<file path="src/rtl/mem_bus_arbiter_pkg.sv">
// mem_bus_arbiter_pkg: shared states, region codes and wait counts for the memory bus arbiter
package mem_bus_arbiter_pkg;
  typedef enum logic [1:0] {S_IDLE, S_GRANT, S_ACCESS, S_DONE} state_t;
  localparam logic [2:0] REG_SRAM0 = 3'd0;
  localparam logic [2:0] REG_SRAM1 = 3'd1;
  localparam logic [2:0] REG_OUT = 3'd2;
  localparam logic [2:0] REG_IN = 3'd3;
  localparam logic [2:0] REG_FLASH = 3'd4;
  localparam logic [15:0] REGION_SRAM1 = 16'h2000;
  localparam logic [15:0] REGION_OUT = 16'h4000;
  localparam logic [15:0] REGION_IN = 16'h6000;
  localparam logic [15:0] REGION_FLASH = 16'h8000;
  localparam int DEF_SRAM_WAIT = 1;
  localparam int DEF_FLASH_WAIT = 3;
  function automatic logic [2:0] decode_region(input logic [15:0] a);
    return a >= REGION_FLASH ? REG_FLASH :
           a >= REGION_IN    ? REG_IN :
           a >= REGION_OUT   ? REG_OUT :
           a >= REGION_SRAM1 ? REG_SRAM1 : REG_SRAM0;
  endfunction
endpackage

</file>
<file path="src/rtl/mem_bus_arbiter_pick.sv">
// rr_priority_pick: first asserted request at or after ptr, searching upward with wrap-around
module rr_priority_pick #(
  parameter int NREQ = 3,
  parameter int PW = 2
) (
  input  logic [NREQ-1:0] req,
  input  logic [PW-1:0]   ptr,
  output logic [NREQ-1:0] pick,
  output logic [PW-1:0]   idx,
  output logic            any
);
  always_comb begin
    idx = '0;
    for (int i = NREQ - 1; i >= 0; i--)
      if (req[PW'((int'(ptr) + i) % NREQ)]) idx = PW'((int'(ptr) + i) % NREQ);
    any = |req;
    pick = any ? NREQ'(1) << idx : '0;
  end
endmodule

</file>
<file path="src/rtl/mem_bus_arbiter.sv">
// mem_bus_arbiter: round-robin arbiter and wait-state sequencer for the shared memory/I-O bus
module mem_bus_arbiter
  import mem_bus_arbiter_pkg::*;
#(
  parameter int N = 4,
  parameter int NREQ = 3,
  parameter int SRAM_WAIT = DEF_SRAM_WAIT,
  parameter int FLASH_WAIT = DEF_FLASH_WAIT
) (
  input  logic              clk,
  input  logic              nRESET,
  input  logic [NREQ-1:0]   req,
  input  logic [NREQ*N*4-1:0] req_addr,
  input  logic [NREQ-1:0]   req_we,
  input  logic [NREQ*N*2-1:0] req_wdata,
  output logic [NREQ-1:0]   gnt,
  output logic [NREQ-1:0]   done,
  output logic [N*2-1:0]    rdata,
  output logic [N*4-1:0]    bus_addr,
  output logic [N*2-1:0]    bus_wdata,
  output logic              bus_we,
  input  logic [N*2-1:0]    bus_rdata,
  output logic              CE,
  output logic [2:0]        region,
  output logic              busy
);
  localparam int AW = N * 4;
  localparam int DW = N * 2;
  localparam int PW = NREQ > 1 ? $clog2(NREQ) : 1;
  state_t state_q, state_d;
  logic [PW-1:0] rr_ptr_q, rr_ptr_d, gidx_q, gidx_d, pick_idx;
  logic [NREQ-1:0] gnt_q, gnt_d, pick;
  logic pick_any, active;
  logic [3:0] cnt_q, cnt_d;
  logic [AW-1:0] addr_q, addr_d;
  logic [DW-1:0] wdata_q, wdata_d, rdata_q, rdata_d;
  logic we_q, we_d;
  logic [2:0] region_q, region_d;
  rr_priority_pick #(.NREQ(NREQ), .PW(PW)) u_pick (
    .req(req), .ptr(rr_ptr_q), .pick(pick), .idx(pick_idx), .any(pick_any)
  );
  always_comb begin
    state_d = state_q;
    rr_ptr_d = rr_ptr_q;
    gidx_d = gidx_q;
    gnt_d = gnt_q;
    cnt_d = cnt_q;
    addr_d = addr_q;
    wdata_d = wdata_q;
    rdata_d = rdata_q;
    we_d = we_q;
    region_d = region_q;
    case (state_q)
      S_IDLE: if (pick_any) begin
        state_d = S_GRANT;
        gidx_d = pick_idx;
        gnt_d = pick;
        addr_d = req_addr[pick_idx*AW +: AW];
        wdata_d = req_wdata[pick_idx*DW +: DW];
        we_d = req_we[pick_idx];
        region_d = decode_region(addr_d[AW-1 -: 16]);
      end
      S_GRANT: begin
        state_d = S_ACCESS;
        cnt_d = region_q == REG_FLASH ? 4'(FLASH_WAIT) : 4'(SRAM_WAIT);
      end
      S_ACCESS: begin
        cnt_d = cnt_q - 4'd1;
        if (cnt_q <= 4'd1) begin
          state_d = S_DONE;
          cnt_d = '0;
          rdata_d = bus_rdata;
        end
      end
      default: begin
        state_d = S_IDLE;
        rr_ptr_d = gidx_q == PW'(NREQ - 1) ? '0 : gidx_q + PW'(1);
      end
    endcase
  end
  always_ff @(posedge clk) begin
    if (!nRESET) begin
      state_q <= S_IDLE;
      rr_ptr_q <= '0;
      gidx_q <= '0;
      gnt_q <= '0;
      cnt_q <= '0;
      addr_q <= '0;
      wdata_q <= '0;
      rdata_q <= '0;
      we_q <= 1'b0;
      region_q <= '0;
    end else begin
      state_q <= state_d;
      rr_ptr_q <= rr_ptr_d;
      gidx_q <= gidx_d;
      gnt_q <= gnt_d;
      cnt_q <= cnt_d;
      addr_q <= addr_d;
      wdata_q <= wdata_d;
      rdata_q <= rdata_d;
      we_q <= we_d;
      region_q <= region_d;
    end
  end
  // Input_Port and Flash are not writable, so their write strobe never reaches the bus
  assign active = state_q == S_GRANT || state_q == S_ACCESS;
  assign busy = state_q != S_IDLE;
  assign gnt = busy ? gnt_q : '0;
  assign done = state_q == S_DONE ? gnt_q : '0;
  assign CE = active && region_q <= REG_SRAM1;
  assign bus_we = active && we_q && region_q < REG_IN;
  assign bus_addr = addr_q;
  assign bus_wdata = wdata_q;
  assign region = region_q;
  assign rdata = rdata_q;
endmodule

</file>
<file path="config.mk">
export PLATFORM = asap7
export DESIGN_NAME = mem_bus_arbiter
export DESIGN_NICKNAME = d
export VERILOG_FILES = /design/src/rtl/mem_bus_arbiter_pkg.sv /design/src/rtl/mem_bus_arbiter_pick.sv /design/src/rtl/mem_bus_arbiter.sv
export SDC_FILE = /design/constraint.sdc
export NUM_CORES = 1
export LEC_CHECK = 0
export ABC_AREA = 1
export BUFFER_PORTS_ARGS = -buffer_cell BUFx2_ASAP7_75t_R
export CAP_MARGIN = 25
export CORE_MARGIN = 1
export CORE_UTILIZATION = 51
export CORNER = TC
export CTS_CLUSTER_SIZE = 16
export DETAILED_ROUTE_END_ITERATION = 10
export HOLD_SLACK_MARGIN = 3.0
export PLACE_DENSITY = 0.82
export SETUP_SLACK_MARGIN = 30.0
export SLEW_MARGIN = 5
export SYNTH_ARGS = -nofsm -noshare
export SYNTH_HDL_FRONTEND = slang
export SYNTH_SLANG_ARGS = --single-unit
</file>
<file path="constraint.sdc">
# times in ps, capacitances in fF
create_clock -name clk -period 338 [get_ports clk]
set_input_delay 16.9 -clock clk [delete_from_list [all_inputs] [get_ports clk]]
set_output_delay 16.9 -clock clk [all_outputs]
set_load 0.5 [all_outputs]
</file>
==> flow_summary_export.csv, run 1 <==
group,metric,value,unit
drt,ant_nets,0,
finish,layout-drive-gt1-share,48.5,%
synth,synth_ff_type,"DFFHQNx1",
finish,nNetsFinal,700,
placed_design,dp_hpwl,773,um
grt,grt_use_total,11.1,%
clocking,htree_levels,2,
sta,tightest_slew,148,ps
outcome,status,"complete, no violations",
die,core.rowCount,33,
synth,synthCells,382,
synth,yosys-top-cells-count,"74 x INVx1, 59 x NAND2x1, 50 x AOI21x1",
drt,drtIter0Drc,86,
clocking,cts_made_buffers,5,
power_and_ir_drop,powerDensity,8320,nW/um^2
critical_path,required,387,ps
synth,yosysWarnings,1,
finish,multi_input_area,24.3,sq um
critical_path,crit_path_start_kind,"register",
critical_path,path_max_fanout,10,
die,ios,132,
sta,tns,0,ps
clocking,clock_path_buffers,2,
sta,finalCriticalPeriod,296,ps
synth,synth_area_leaders,"DFFHQNx1 31%, AOI21x1 14%, NAND2x1 12%",
grt,grt_pass1_wl,1800,um
synth,synth_area_leader_cell,"DFFHQNx1",
clocking,cts_tree,"done",
sta,maxSlewHeadroom,53.7,%
drt,viasPerCell,5.95,
critical_path,worst_setup_path_end_kind,"register",
sta,min_period_over_period,87.7,%
die,fp.dieArea,125,sq um
grt,grt_overflow,0,
drt,drc,0,
sta,rsz0062_at_grt,"false",
synth,avgSynthCellArea,0.112,sq um
drt,routed_wl,1120,um
synth,seq_area_frac_synth,31.3,%
placed_design,place.port_buffers,131,
critical_path,worstPathArrival,345,ps
sta,skew,6.44,ps
synth,synth.distinct_cells,23,
drt,num_vias,4039,
grt,grt_pass1_vias,4181,
sta,drv_slew,0,
critical_path,critPathKind,"register to register",
synth,synth_seq_cells,46,
synth,synth_nets,470,
synth,synth_top_area_share,31.3,%
run,maxCapViolations,0,
synth,yosysMostFrequentCell,"INVx1",
sta,holdWs,5.23,ps
clocking,cts_root_buf,"BUFx2",
die,core,81.3,sq um
sta,setup_viol,0,
synth,async_flop_share,0,%
sta,max_freq,3.37,GHz
finish,seq_area,13.4,sq um
die,die_w,11.2,um
clocking,clk_pin_slew,49,ps
grt,grt_start_max_net_pins,21,
die,start_util,52.8,%
drt,drt_pass1_iterations,4,
synth,synth_area,42.9,sq um
placed_design,gp_congestion,0.554,
power_and_ir_drop,ir_drop,3.08,mV
finish,fillCellCount,410,
worst_hold_path,hp-class,"input pin to register",
sta,hold_viol_final,0,
die,die_h,11.2,um
power_and_ir_drop,p_leak,54.7,nW
drt,avgRoutedWirePerCell,1.64,um
finish,syn_to_final_growth,44.5,%
finish,n_antenna_cell,0,
clocking,clock_latency,58,ps
clocking,clock_sinks,46,
## cells in the final DEF (no fill, tap or decap), types with 12 or more instances in the layout
cell type,count
OAI21x1,29
NOR2x1,16
DFFHQNx1,44
AO21x1,12
AND2x2,20
AOI21x1,50
AND3x1,12
INVx1,74
NAND2x1,59
BUFx2,233
OA211x2,13
## through the flow
stage | instance area, sq um | power, mW | cells | util [%] | worst slack, ps
6_report | 62.0 | 0.516 | 679 | 76.2 | 41.6
5_1_grt | 62.0 | 0.533 | 679 | 76.2 | 29.8
4_1_cts | 61.0 | 0.512 | 666 | 75.0 | 34.0
3_5_place_dp | 53.9 | 0.420 | 570 | 66.2 | 37.2
3_3_place_gp | 53.9 | 0.418 | 570 | 66.2 | 41.2
2_1_floorplan | 42.9 | 0.363 | 382 | - | 84.9
## power by group
part	switching [mW]	leakage (nW)	internal [mW]	total [mW]
sequential	0.0124	10.4	0.196	0.208
combinational	0.120	43.6	0.107	0.226
clock	0.0599	0.725	0.0209	0.0808
## registers in the layout (all words and copies together), names as in the netlist
name       flops
bus_wdata      8
state_q        2
we_q           1
gidx_q         2
cnt_q          4
bus_addr      16
region         2
rr_ptr_q       2
gnt_q          1
rdata          8
## layout make-up
type                       count  share of cell area [%]
timing repair buffer         243                    29.3
tap                           66                    3.11
sequential                    46                    21.7
inverter                      78                    5.60
multi-input combinational    238                    39.2
clock inverter                 3                   0.494
clock buffer                   5                   0.588
## logic make-up (layout without fill, tap and decap cells)
group / count (synthesis) / in the layout / share of synthesized area (%)
buffers and inverters: 98 / 329 / 12.1
AO/OA/AOI/OAI: 110 / 110 / 29.2
XOR/XNOR: 1 / 1 / 0.374
AND/OR/NAND/NOR: 127 / 127 / 27.1
flip-flops: 46 / 46 / 31.3
## worst paths after layout
path,end,slack (ps),startpoint,cells past startpoint
setup / recovery,bus_wdata[0],42,rr_ptr_q[1],9
hold / removal,rdata[7],5,bus_rdata[7],3
setup reg to reg,bus_wdata[0],42,rr_ptr_q[1],9
hold reg to reg,cnt_q[3],62,cnt_q[3],2
## critical path, stage by stage (launching register included)
cell and delay [ps]:
DFFHQNx2 85, INVx2 21, NAND2x1 12, OAI21x1 28, NOR2x2 40, INVx2 30
NAND2x1 13, AO21x1 25, AOI21x1 12, BUFx2 20
## routing by layer
layer	wire [um]	vias up	share of wire [%]	global-route usage, %
M4	123	78	11	4.68
M5	74	0	6.6	4.38
M1	-	1665	-	-
M7	0	-	0	0
M6	0	0	0	0
M3	555	261	50	23.7
M2	362	2035	32	21.3
## timing repair
action,in CTS,in global routing
endpoints found under the setup margin,1,22
hold buffers,88,9
gates resized for setup,1,1
hold endpoints to repair,32,9
setup buffers,0,4
pin swaps,0,0
No activity file was read; power rests on OpenSTA's default activity.
==> run 2, diff against run 1 <==
--- a/config.mk
+++ b/config.mk
@@ -14,6 +14,7 @@
 export CTS_CLUSTER_SIZE = 16
 export DETAILED_ROUTE_END_ITERATION = 10
 export HOLD_SLACK_MARGIN = 3.0
+export MAX_ROUTING_LAYER = M5
 export PLACE_DENSITY = 0.82
 export SETUP_SLACK_MARGIN = 30.0
 export SLEW_MARGIN = 5
==> run 2 against run 1 <==
  * Die area unchanged
  * Maximum frequency down 1.0%
  * Via count up 0.97%
  * Non-clock buffer count up 2
  * Register-to-register slack worse by 3 ps
  * Cell count up 0.29%
  * Critical endpoint is now bus_addr[6]
==> flow_summary_export.csv, run 2 (synthesis gave the netlist of run 1 again) <==
group,metric,value,unit
outcome,status,"complete, no violations",
sta,rsz0062_at_grt,"false",
sta,min_period_over_period,88.6,%
clocking,cts_root_buf,"BUFx2",
die,die_h,11.2,um
drt,drt_pass1_iterations,4,
finish,largest_reg_flops,16,
finish,fin_cells,681,
power_and_ir_drop,powerDensity,8720,nW/um^2
finish,layout-drive-gt1-share,48.6,%
clocking,clock_path_buffers,2,
worst_hold_path,hp-class,"input pin to register",
grt,m4_usage,3.93,%
die,fp.dieArea,125,sq um
clocking,clock_latency,60,ps
critical_path,critPathKind,"register to register",
finish,fillCellCount,423,
sta,tns,0,ps
clocking,clock_sinks,46,
run,maxCapViolations,0,
grt,grt_pass1_wl,1840,um
critical_path,crit_chain,"INVx2 > NAND2x1 > OAI21x1 > NOR2x2 > BUFx6f > NAND2x1 > OAI21x1 > AOI21x1 > AOI21x1",
drt,routed_wl,1130,um
finish,syn_to_final_growth,45.8,%
placed_design,dp.cells,570,
critical_path,crit_path_start_kind,"register",
drt,avgRoutedWirePerCell,1.66,um
grt,grt_overflow,0,
sta,tightest_slew,142,ps
critical_path,worstPathArrival,355,ps
drt,m2Wirelength,368,um
die,ios,132,
critical_path,crit_family,"flip-flops",
drt,drc,0,
die,start_util,52.8,%
drt,wl_m3,574,um
die,core,81.3,sq um
clocking,htree_levels,2,
critical_path,required,394,ps
grt,grt_pass1_vias,4187,
drt,viasPerCell,5.99,
critical_path,max_stage_delay,87,ps
sta,maxSlewHeadroom,55.8,%
drt,num_vias,4078,
finish,nNetsFinal,702,
sta,finalCriticalPeriod,300,ps
grt,grt_start_max_net_pins,21,
sta,skew,7.82,ps
drt,drtIter0Drc,39,
clocking,cts_tree,"done",
sta,drv_slew,0,
critical_path,worst_setup_path_end_kind,"register",
critical_path,crit_path_top_delay_cell,"DFFHQNx2",
placed_design,place.port_buffers,131,
finish,n_antenna_cell,0,
sta,hold_viol_final,0,
clocking,cts_made_buffers,5,
power_and_ir_drop,p_leak,55.3,nW
drt,ant_nets,0,
placed_design,gp_congestion,0.598,
finish,layout_common_cells,"236 x BUFx2, 74 x INVx1, 59 x NAND2x1",
sta,max_freq,3.34,GHz
placed_design,dp_hpwl,787,um
finish,final_common_cell,"BUFx2",
clocking,clk_pin_slew,49,ps
drt,wl_m4,107,um
grt,m2_usage,21.6,%
grt,grt_use_total,14.7,%
critical_path,path_buf_inv,2,
sta,setup_viol,0,
die,core.rowCount,33,
grt,use_m3,24.9,%
grt,gr-max-usage-layer,"M3",
power_and_ir_drop,ir_drop,3.04,mV
critical_path,path_max_fanout,19,
die,die_w,11.2,um
==> run 2: cell types whose count changed in the layout (fill, tap and decap cells not counted), sizes merged <==
cell  change
INV       -1
BUF       +3
==> run 2: repair_timing <==
action	in CTS	in global routing
pin swaps	0	0
endpoints found under the setup margin	17	21
endpoints found under the hold margin	33	9
hold buffers	91	9
resized for setup	1	2
setup buffers	0	3
==> run 2: layout make-up <==
type / count / area [sq um] / share of cell area (%)
inverter: 78 / 3.47 / 5.55
tap: 66 / 1.92 / 3.08
timing repair buffer: 245 / 18.3 / 29.3
clock inverter: 2 / 0.219 / 0.350
sequential: 46 / 13.4 / 21.5
clock buffer: 6 / 0.802 / 1.28
multi-input combinational: 238 / 24.4 / 39.0
==> run 2: tightest hold or removal path: cells and delay by family <==
kind | cells | cell delay, ps
AO/OA/AOI/OAI | 2 | 18
buffers and inverters | 3 | 50
==> run 2: final timing paths <==
path / start / endpoint / slack, ps / depth (start not counted)
setup / recovery: rr_ptr_q[1] / bus_addr[6] / 38 / 9
hold / removal: req_wdata[18] / bus_wdata[2] / 5 / 5
setup reg to reg: rr_ptr_q[1] / bus_addr[6] / 38 / 9
hold reg to reg: cnt_q[3] / cnt_q[3] / 62 / 2
==> run 2: metal layers <==
layer / share of wire [%] / vias to the layer above
M1: - / 1669
M2: 33 / 2045
M4: 9.5 / 83
M5: 7.0 / 0
M3: 51 / 281
M6: 0 / 0
M7: 0 / -
==> run 2: power breakdown <==
| group | internal (mW) | total, mW | leakage [nW] | switching (mW) |
|---|---|---|---|---|
| Clock | 0.0487 | 0.109 | 1.34 | 0.0606 |
| Sequential | 0.196 | 0.208 | 10.4 | 0.0124 |
| Combinational | 0.107 | 0.228 | 43.6 | 0.120 |
==> run 2: stage by stage <==
step | utilization (%) | area, sq um | power (mW) | setup slack, ps | hold slack (ps)
after floorplan | - | 42.9 | 0.363 | 84.9 | 23.2
final | 76.9 | 62.5 | 0.545 | 38.5 | 5.45
after CTS | 75.7 | 61.5 | 0.541 | 30.7 | 3.18
after detailed placement | 66.2 | 53.9 | 0.421 | 32.9 | 42.3
after global routing | 76.9 | 62.5 | 0.563 | 30.2 | 4.41
after global placement | 66.2 | 53.9 | 0.418 | 41.2 | 42.0
